## config.mk

```make
export PLATFORM = asap7
export DESIGN_NAME = branch_predictor_flat
export DESIGN_NICKNAME = d
export VERILOG_FILES = /design/src/rtl/branch_predictor_if.sv /design/src/rtl/branch_predictor.sv /design/src/flat_wrapper.sv
export SDC_FILE = /design/constraint.sdc
export NUM_CORES = 2
export LEC_CHECK = 0
export BUFFER_PORTS_ARGS = -buffer_cell BUFx2_ASAP7_75t_R
export CAP_MARGIN = 5
export CELL_PAD_IN_SITES_DETAIL_PLACEMENT = 0
export CELL_PAD_IN_SITES_GLOBAL_PLACEMENT = 1
export CORE_AREA = 1 1 63.3 32.4
export CORNER = BC
export DETAILED_ROUTE_END_ITERATION = 10
export DIE_AREA = 0 0 64.3 33.4
export HOLD_SLACK_MARGIN = 2.0
export PLACE_DENSITY = 0.9
export SETUP_SLACK_MARGIN = 15.0
export SLEW_MARGIN = 20
export SYNTH_ARGS = -nofsm -noshare
export SYNTH_HDL_FRONTEND = slang
export SYNTH_SLANG_ARGS = --single-unit
export TNS_END_PERCENT = 10
```

## constraint.sdc

```tcl
# times in ps, capacitances in fF
create_clock -name CLK -period 420 [get_ports CLK]
set_clock_uncertainty 15 [all_clocks]
set_input_delay 63 -clock CLK [delete_from_list [all_inputs] [get_ports CLK]]
set_output_delay 63 -clock CLK [all_outputs]
set_load 1 [all_outputs]
```

## src/rtl/branch_predictor_if.sv

```systemverilog
// Fetch/execute-side bundle for the branch predictor: lookup, resolved-branch
// feedback, flush request and statistics.
interface branch_predictor_if #(
  parameter int STAT_W = 32
);
  // Fetch-stage lookup
  logic [31:0]       fetch_pc;
  logic              pred_taken;
  logic [31:0]       pred_target;
  logic [31:0]       pred_npc;
  // Execute-stage resolution feedback
  logic              upd_valid;
  logic [31:0]       upd_pc;
  logic              upd_taken;
  logic [31:0]       upd_target;
  logic              upd_pred_taken;
  logic [31:0]       upd_pred_target;
  // Recovery and performance counters
  logic              mispredict;
  logic [31:0]       recover_pc;
  logic [STAT_W-1:0] stat_branches;
  logic [STAT_W-1:0] stat_mispredicts;

  // Pipeline side: drives PCs and resolution, consumes predictions.
  modport master (
    output fetch_pc, upd_valid, upd_pc, upd_taken, upd_target,
           upd_pred_taken, upd_pred_target,
    input  pred_taken, pred_target, pred_npc, mispredict, recover_pc,
           stat_branches, stat_mispredicts
  );

  // Predictor side.
  modport slave (
    input  fetch_pc, upd_valid, upd_pc, upd_taken, upd_target,
           upd_pred_taken, upd_pred_target,
    output pred_taken, pred_target, pred_npc, mispredict, recover_pc,
           stat_branches, stat_mispredicts
  );
endinterface

```

## src/rtl/branch_predictor.sv

```systemverilog
// Next-PC predictor: direct-mapped BTB with 2-bit saturating direction
// counters, trained by execute-stage resolutions, plus saturating
// branch / mispredict statistics.
module branch_predictor #(
  parameter int         ENTRIES   = 16,
  parameter int         STAT_W    = 32,
  parameter logic [1:0] ALLOC_CTR = 2'b10
) (
  input  logic              CLK,
  input  logic              nRST,
  branch_predictor_if.slave bp
);
  localparam int IDX_W = $clog2(ENTRIES);
  localparam int TAG_W = 32 - IDX_W - 2;

  // Table storage. Only valid and ctr are reset; a stale tag/target is
  // harmless while its valid bit is clear.
  logic             r_valid  [ENTRIES];
  logic [1:0]       r_ctr    [ENTRIES];
  logic [TAG_W-1:0] r_tag    [ENTRIES];
  logic [31:0]      r_target [ENTRIES];

  logic [STAT_W-1:0] r_stat_branches;
  logic [STAT_W-1:0] r_stat_mispredicts;

  logic [IDX_W-1:0] w_fetch_idx;
  logic [TAG_W-1:0] w_fetch_tag;
  logic             w_fetch_hit;
  logic [IDX_W-1:0] w_upd_idx;
  logic [TAG_W-1:0] w_upd_tag;
  logic             w_upd_hit;
  logic             w_mispredict;

  assign w_fetch_idx = bp.fetch_pc[IDX_W+1:2];
  assign w_fetch_tag = bp.fetch_pc[31:IDX_W+2];
  assign w_upd_idx   = bp.upd_pc[IDX_W+1:2];
  assign w_upd_tag   = bp.upd_pc[31:IDX_W+2];

  // Lookup reads registered state only, so a same-cycle update is not visible.
  assign w_fetch_hit    = r_valid[w_fetch_idx] && (r_tag[w_fetch_idx] == w_fetch_tag);
  assign bp.pred_taken  = w_fetch_hit & r_ctr[w_fetch_idx][1];
  assign bp.pred_target = w_fetch_hit ? r_target[w_fetch_idx] : 32'd0;
  assign bp.pred_npc    = bp.pred_taken ? bp.pred_target : bp.fetch_pc + 32'd4;

  assign w_upd_hit = r_valid[w_upd_idx] && (r_tag[w_upd_idx] == w_upd_tag);

  // Wrong direction, or right "taken" direction with the wrong target.
  assign w_mispredict = bp.upd_valid &
                        ((bp.upd_taken != bp.upd_pred_taken) |
                         (bp.upd_taken & bp.upd_pred_taken &
                          (bp.upd_target != bp.upd_pred_target)));
  assign bp.mispredict = w_mispredict;
  assign bp.recover_pc = bp.upd_taken ? bp.upd_target : bp.upd_pc + 32'd4;

  assign bp.stat_branches    = r_stat_branches;
  assign bp.stat_mispredicts = r_stat_mispredicts;

  genvar gi;
  generate
    for (gi = 0; gi < ENTRIES; gi++) begin : g_entry
      logic w_sel;
      assign w_sel = bp.upd_valid && (w_upd_idx == IDX_W'(gi));

      // Direction training: saturate on hits, allocate weakly-taken on taken misses.
      always_ff @(posedge CLK or negedge nRST) begin
        if (!nRST) begin
          r_valid[gi] <= 1'b0;
          r_ctr[gi]   <= 2'b00;
        end else if (w_sel) begin
          if (w_upd_hit) begin
            if (bp.upd_taken)
              r_ctr[gi] <= (r_ctr[gi] == 2'b11) ? 2'b11 : r_ctr[gi] + 2'd1;
            else
              r_ctr[gi] <= (r_ctr[gi] == 2'b00) ? 2'b00 : r_ctr[gi] - 2'd1;
          end else if (bp.upd_taken) begin
            r_valid[gi] <= 1'b1;
            r_ctr[gi]   <= ALLOC_CTR;
          end
        end
      end

      // Tag/target written on any taken resolution (hit refreshes target,
      // miss allocates and evicts any alias).
      always_ff @(posedge CLK) begin
        if (w_sel && bp.upd_taken) begin
          r_tag[gi]    <= w_upd_tag;
          r_target[gi] <= bp.upd_target;
        end
      end
    end
  endgenerate

  // Saturating performance counters.
  always_ff @(posedge CLK or negedge nRST) begin
    if (!nRST) begin
      r_stat_branches    <= '0;
      r_stat_mispredicts <= '0;
    end else begin
      if (bp.upd_valid && (r_stat_branches != {STAT_W{1'b1}}))
        r_stat_branches <= r_stat_branches + 1'b1;
      if (w_mispredict && (r_stat_mispredicts != {STAT_W{1'b1}}))
        r_stat_mispredicts <= r_stat_mispredicts + 1'b1;
    end
  end
endmodule

```

## src/flat_wrapper.sv

```systemverilog
// flat-port wrapper written by rule: the top's interface ports become plain ports
module branch_predictor_flat 
#(
  parameter int         ENTRIES   = 16,
  parameter int         STAT_W    = 32,
  parameter logic [1:0] ALLOC_CTR = 2'b10
)
  (CLK, nRST, bp_fetch_pc, bp_upd_valid, bp_upd_pc, bp_upd_taken, bp_upd_target, bp_upd_pred_taken, bp_upd_pred_target, bp_pred_taken, bp_pred_target, bp_pred_npc, bp_mispredict, bp_recover_pc, bp_stat_branches, bp_stat_mispredicts);
  branch_predictor_if #(.STAT_W(STAT_W)) bp_i ();
  input  logic CLK;
  input  logic nRST;
  input wire logic [$bits(bp_i.fetch_pc)-1:0] bp_fetch_pc;
  input wire logic [$bits(bp_i.upd_valid)-1:0] bp_upd_valid;
  input wire logic [$bits(bp_i.upd_pc)-1:0] bp_upd_pc;
  input wire logic [$bits(bp_i.upd_taken)-1:0] bp_upd_taken;
  input wire logic [$bits(bp_i.upd_target)-1:0] bp_upd_target;
  input wire logic [$bits(bp_i.upd_pred_taken)-1:0] bp_upd_pred_taken;
  input wire logic [$bits(bp_i.upd_pred_target)-1:0] bp_upd_pred_target;
  output wire logic [$bits(bp_i.pred_taken)-1:0] bp_pred_taken;
  output wire logic [$bits(bp_i.pred_target)-1:0] bp_pred_target;
  output wire logic [$bits(bp_i.pred_npc)-1:0] bp_pred_npc;
  output wire logic [$bits(bp_i.mispredict)-1:0] bp_mispredict;
  output wire logic [$bits(bp_i.recover_pc)-1:0] bp_recover_pc;
  output wire logic [$bits(bp_i.stat_branches)-1:0] bp_stat_branches;
  output wire logic [$bits(bp_i.stat_mispredicts)-1:0] bp_stat_mispredicts;
  assign bp_i.fetch_pc = bp_fetch_pc;
  assign bp_i.upd_valid = bp_upd_valid;
  assign bp_i.upd_pc = bp_upd_pc;
  assign bp_i.upd_taken = bp_upd_taken;
  assign bp_i.upd_target = bp_upd_target;
  assign bp_i.upd_pred_taken = bp_upd_pred_taken;
  assign bp_i.upd_pred_target = bp_upd_pred_target;
  assign bp_pred_taken = bp_i.pred_taken;
  assign bp_pred_target = bp_i.pred_target;
  assign bp_pred_npc = bp_i.pred_npc;
  assign bp_mispredict = bp_i.mispredict;
  assign bp_recover_pc = bp_i.recover_pc;
  assign bp_stat_branches = bp_i.stat_branches;
  assign bp_stat_mispredicts = bp_i.stat_mispredicts;
  branch_predictor #(.ENTRIES(ENTRIES), .STAT_W(STAT_W), .ALLOC_CTR(ALLOC_CTR)) u_core (.CLK(CLK), .nRST(nRST), .bp(bp_i));
endmodule
```

Word level (Yosys, flattened, before mapping)
Memories as Yosys holds them, arrays and structs flattened.
Index checks and enable logic that the tools add are counted.
{"block": "op_classes", "n_mux": 199, "multipliers": 0, "reduce_logical": 116, "n_addsub": 36, "n_lt_le_gt_ge": 2, "div": 0, "n_bitwise": 8, "shifts": 0, "eq_ne": 37}
{"cell": "$mux 32", "count": 18}
{"cell": "$reduce_or 32->1", "count": 15}
{"cell": "$mux 26", "count": 15}
{"cell": "$reduce_or 26->1", "count": 15}
{"cell": "$mux 2", "count": 67}
{"cell": "$mux 4", "count": 30}
{"cell": "$mux 1", "count": 66}
{"cell": "$add 32x1->32 const B", "count": 2}
{"cell": "$add 32x3->32 const B", "count": 2}
{"cell": "$ne 32x32->1 const B", "count": 2}
{"cell": "$eq 26x26->1", "count": 2}
{"cell": "$reduce_and 3->1", "count": 16}
{"cell": "$logic_and 1x1->1", "count": 36}
{"cell": "$add 2x1->2 const B", "count": 16}
{"cell": "$eq 2x2->1 const B", "count": 16}
{"cell": "$eq 4x4->1 const B", "count": 8}
{"cell": "$logic_not 2->1", "count": 16}
{"cell": "$ne 32x32->1", "count": 1}
{"cell": "$reduce_and 2->1", "count": 16}
{"cell": "$sub 2x1->2 const B", "count": 16}
{"cell": "$eq 4x3->1 const B", "count": 4}
{"cell": "$ge 5x5->1 const B", "count": 2}
{"cell": "$not 4->5", "count": 2}
{"cell": "$bmux 1 s4", "count": 2}
{"cell": "other kinds (9)", "count": 13}
{"block": "totals", "ff_bits": 112, "mem_bits_rw": 928, "word_cells": 434, "latchBits": 0, "out_inout_bits": 162, "romBits": 0, "mem_count": 2, "inputBits": 133}
{"memory": "u_core.r_target", "depth": 16, "width": 32, "read_ports": 1, "rd_ports_with_merged_regs": 0, "wr": 1, "line_no": "branch_predictor.sv:21", "text": "logic [31:0] r_target [ENTRIES];"}
{"memory": "u_core.r_tag", "depth": 16, "width": 26, "read_ports": 2, "rd_ports_with_merged_regs": 0, "wr": 1, "line_no": "branch_predictor.sv:20", "text": "logic [TAG_W-1:0] r_tag [ENTRIES];"}

Logic depth before layout (Yosys ltp)
{"block": "logic_depth", "depth_word": 21, "mapped_depth": 15, "ltp_nobuf": 9}

Worst setup path before layout
No wires, ideal clock.
{"block": "synth_timing", "path_type": "input to output", "startpoint": "input bp_upd_pc[3]", "endpoint": "output bp_recover_pc[26]", "path_stages": 13, "arrival_ps": 358.0, "setup_slack_ps": -16.0, "required_time_ps": 342.0, "n_path_buf": 4, "path_cell_list": "BUFx6f BUFx3 BUFx3 BUFx2 AND5x1 AND3x1 AND2x2 AND3x1 AND2x2 AND5x1 AND2x2 XNOR2x2 AO21x1"}
{"block": "synth_via", "elab_chain_len": 2}
{"element": "from (decl)", "line_no": "flat_wrapper.sv:14", "text": "input wire logic [$bits(bp_i.upd_pc)-1:0] bp_upd_pc;"}
{"element": "$add 32x3->32", "line_no": "branch_predictor.sv:53", "text": "assign bp.recover_pc = bp.upd_taken ? bp.upd_target : bp.upd_pc + 32'd4;"}
{"element": "$mux 32", "line_no": "branch_predictor.sv:53"}
{"element": "to (decl)", "line_no": "flat_wrapper.sv:23", "text": "output wire logic [$bits(bp_i.recover_pc)-1:0] bp_recover_pc;"}
Every way passes these cells.

Worst setup path in the final report
{"block": "layout_timing", "startpoint": "input bp_fetch_pc[3]", "endpoint": "output bp_pred_target[15]"}
{"block": "layout_via", "elab_chain_len": 6, "elab_cells_between_ends": 9, "classes_between": "eq/ne: 1; mux: 4; bitwise: 1; reduce/logical: 1; memory: 2"}
{"element": "from (decl)", "line_no": "flat_wrapper.sv:12", "text": "input wire logic [$bits(bp_i.fetch_pc)-1:0] bp_fetch_pc;"}
{"element": "branches (longest 5 deep; another with $mem_v2 16x26)"}
{"element": "$mux 32 *", "line_no": "branch_predictor.sv:42", "text": "assign bp.pred_target = w_fetch_hit ? r_target[w_fetch_idx] : 32'd0;"}
{"element": "to (decl)", "line_no": "flat_wrapper.sv:20", "text": "output wire logic [$bits(bp_i.pred_target)-1:0] bp_pred_target;"}
Every way passes the cells marked *. The select of a mux whose other input is x is not followed.

==> results.sh <==
export IMPL_dr_first_iter_drc_count=2536
export IMPL_area_growth_pct=8.65
export IMPL_grt_pass1_wl_um=42500
export IMPL_rsz0062_at_grt="yes"
export IMPL_wl_per_cell_um=3.98
export IMPL_worst_pin_slew_ps=279
export IMPL_synth_area_um2=870
export IMPL_fmax_mhz=2020
export IMPL_clkPwrFrac_pct=25.7
export IMPL_drt_pass1_iterations=5
export IMPL_worstSetupStartpointType="input pin"
export IMPL_min_path_type="in -> reg"
export IMPL_min_period_ps=495
export IMPL_io_buffers=294
export IMPL_timing_final_ws_setup_ps=-74.7
export IMPL_synth_common_cells="AO21x1, DFFHQNx1, BUFx2"
export IMPL_synth_cell_types=44
export IMPL_synth_ff_type="DFFHQNx1"
export IMPL_avgSynthCellArea_um2=0.120
export IMPL_row_count=116
export IMPL_final_core_util_pct=48.5
export IMPL_yosys_area_top_type_share_pct=31.1
export IMPL_synthArstFlopShare_pct=10.8
export IMPL_drt_wl_total_um=31700
export IMPL_dp_cells=7828
export IMPL_drcViolationCount=0
export IMPL_hold_ws_ps=16.2
export IMPL_critPathArrivalTime_ps=417
export IMPL_ff2ff_path_depth=10
export IMPL_cts_sinks=1040
export IMPL_required_ps=342
export IMPL_yosysMostFrequentCell="AO21x1"
export IMPL_setup_viol=65
export IMPL_die_width_um=64.3
export IMPL_switchingPower_uw=3680
export IMPL_end_kind="output pin"
export IMPL_final_cells=7972
export IMPL_chipHeight_um=33.4
export IMPL_relSlewSlack_pct=12.9
export IMPL_cts_buffer_depth=3
export IMPL_grt_pass1_vias=60800
export IMPL_cts_buffers=46
export IMPL_reg2reg_to="u_core.r_ctr[0]$_DFFE_PN0P_"
export IMPL_vias=75700
export IMPL_synth_seq_cells=1040
export IMPL_grt_ovfl_total=0
export IMPL_place_hpwl_um=23400
export IMPL_cts_htree_levels=2
export IMPL_cellLeakagePower_uw=0.611
export IMPL_ios=295
export IMPL_nets=7718
export IMPL_endpoint="bp_pred_target[15]"
export IMPL_dp_slack_ps=-58.1
export IMPL_tritoncts="built"
export IMPL_synth_area_leader_cell="DFFHQNx1"
export IMPL_core_area_um2=1950
export IMPL_p_comb_share_pct=28.5
export IMPL_violations="negative setup slack"
export IMPL_hold_viol=0
export IMPL_reg2reg_from="u_core.r_tag[3][11]$_DFFE_PP_"
export IMPL_yosysWarnings=1
export IMPL_power_internal_uw=8510
export IMPL_seqPwrFrac_pct=45.8
export IMPL_final_period_utilization_pct=118
export IMPL_p_sw_share_pct=30.2
export IMPL_drive_gt1_share_pct=30.1
export IMPL_start_util_pct=44.6
export IMPL_power_density_nw_per_um2=12900
export IMPL_rrSetupSlack_ps=31
export IMPL_cp_max_fo=15
export IMPL_ctsRootBufferMaster="BUFx16f"
export IMPL_gp_congestion=0.720
export IMPL_track_usage_pct=16.8
export IMPL_fill_cells=9219
export IMPL_synth_top_cells_by_area="DFFHQNx1, AO21x1, OA211x2, NOR2x1, NAND2x1"
export IMPL_vias_per_cell=9.50
export IMPL_drv_slew=0
export IMPL_cap_violations=0
export IMPL_clkLatencyLatePin_ps=83
export IMPL_outcome="finished with violations"
export IMPL_grt_max_degree=93
export IMPL_synth_seq_area_share_pct=36.0
export IMPL_num_antenna_cells=0
export IMPL_synth_cells=7246
export IMPL_clk_pin_slew_ps=17
export IMPL_crit_path_start="bp_fetch_pc[3]"
export IMPL_worstSetupPathType="in -> out"
export IMPL_irDropWorstVdd_mv=5.66
export IMPL_die_area_um2=2150
export IMPL_ant_nets=0
-- flip-flops by register name, indices dropped and copies added (netlist names) --
| register | flops |
|---|---|
| u_core.r_ctr | 32 |
| u_core.bp.stat_mispredicts | 32 |
| u_core.bp.stat_branches | 32 |
| u_core.r_target | 512 |
| u_core.r_tag | 416 |
| u_core.r_valid | 16 |
-- placed cells by master, fill, tap and decap left out, drive strengths merged, types with 49 or more instances in the layout --
master,netlist,layout
AO21,1311,1311
BUF,692,941
DFFHQN,928,928
NOR2,628,628
INV,611,625
NAND2,608,608
OA211,526,526
AND2,392,392
AND3,392,392
OR3,186,186
DFFASRHQN,112,112
TIEHI,1,112
OA21,111,111
OAI21,103,103
XNOR2,98,98
AND4,71,71
OR2,66,66
OR4,49,49
-- critical path, stage by stage --
cell	delay [ps]
BUFx8	17
NOR2x2	14
BUFx6f	17
OA211x2	43
AO21x1	18
OA31x2	24
AO32x1	26
OR5x1	37
NOR3x1	14
BUFx6f	18
AND3x4	31
BUFx6f	20
AND2x2	15
BUFx3	13
-- per-stage QoR --
stage / area, um^2 / power [uW] / setup TNS (ps)
2_1_floorplan: 877 / 8380 / 0
5_1_grt: 946 / 12400 / -4329
6_report: 946 / 12200 / -4546
3_5_place_dp: 912 / 9030 / -3757
3_3_place_gp: 912 / 8990 / -3577
4_1_cts: 941 / 12000 / -4132
-- kinds of logic after synthesis --
kind of cell / after synthesis / share of synthesized area, %
and+or+nand+nor: 2477 / 25.6
AOI/OAI and AO/OA: 2292 / 27.0
buffers and inverters: 1303 / 8.99
DFF: 1040 / 36.0
xor gates and xnor gates: 133 / 2.45
other: 1 / 0.00503
-- metal layers --
layer | vias to the layer above | part of all wire, % | wire [um] | track usage, %
M3 | 9305 | 38 | 12000 | 26.5
M2 | 39900 | 31 | 9830 | 39.4
M1 | 25200 | - | - | -
M5 | 197 | 2.8 | 880 | 2.58
M7 | - | 0.0063 | 2 | 0
M6 | 2 | 0.62 | 198 | 0.0911
M4 | 1136 | 28 | 8800 | 15.3
-- repair_timing --
| action | in CTS | in global routing |
|---|---|---|
| hold buffers | 24 | 0 |
| gates resized for setup | 56 | 39 |
| endpoints found under the setup margin | 70 | 70 |
| pin swaps | 26 | 31 |
| cloned | 3 | 4 |
| hold endpoints to repair | 99 | 0 |
| setup buffers | 8 | 20 |
-- layout make-up --
| type | instances | area (um^2) | share of cell area, % |
|---|---|---|---|
| clock buffer | 69 | 24.1 | 2.55 |
| clock inverter | 16 | 1.90 | 0.200 |
| inverter | 611 | 26.9 | 2.84 |
| multi-input combinational | 4902 | 481 | 50.9 |
| sequential | 1040 | 313 | 33.1 |
| tap | 350 | 10.2 | 1.08 |
| tie | 112 | 4.90 | 0.518 |
| timing repair buffer | 872 | 83.1 | 8.79 |
-- power groups by stage --
stage                     registers, uW  clock network [uW]  logic, uW
after floorplan                    5620                   0       2760
after global placement             5690                   0       3290
after detailed placement           5700                   0       3330
after CTS                          5580                3100       3370
after global routing               5610                3200       3550
final                              5590                3130       3470
-- worst min path at each step --
stage | startpoint | depth (start not counted) | end
5_1_grt | bp_upd_pc[31] | 3 | u_core.r_tag[1][25]$_DFFE_PP_
2_1_floorplan | u_core.r_valid[10]$_DFFE_PN0P_ | 1 | u_core.r_valid[10]$_DFFE_PN0P_
4_1_cts | bp_upd_target[15] | 2 | u_core.r_target[14][15]$_DFFE_PP_
3_3_place_gp | u_core.r_valid[6]$_DFFE_PN0P_ | 1 | u_core.r_valid[6]$_DFFE_PN0P_
6_report | bp_upd_target[23] | 3 | u_core.r_target[15][23]$_DFFE_PP_
3_5_place_dp | u_core.r_valid[3]$_DFFE_PN0P_ | 1 | u_core.r_valid[3]$_DFFE_PN0P_
Power figures use the tool's default switching activity.
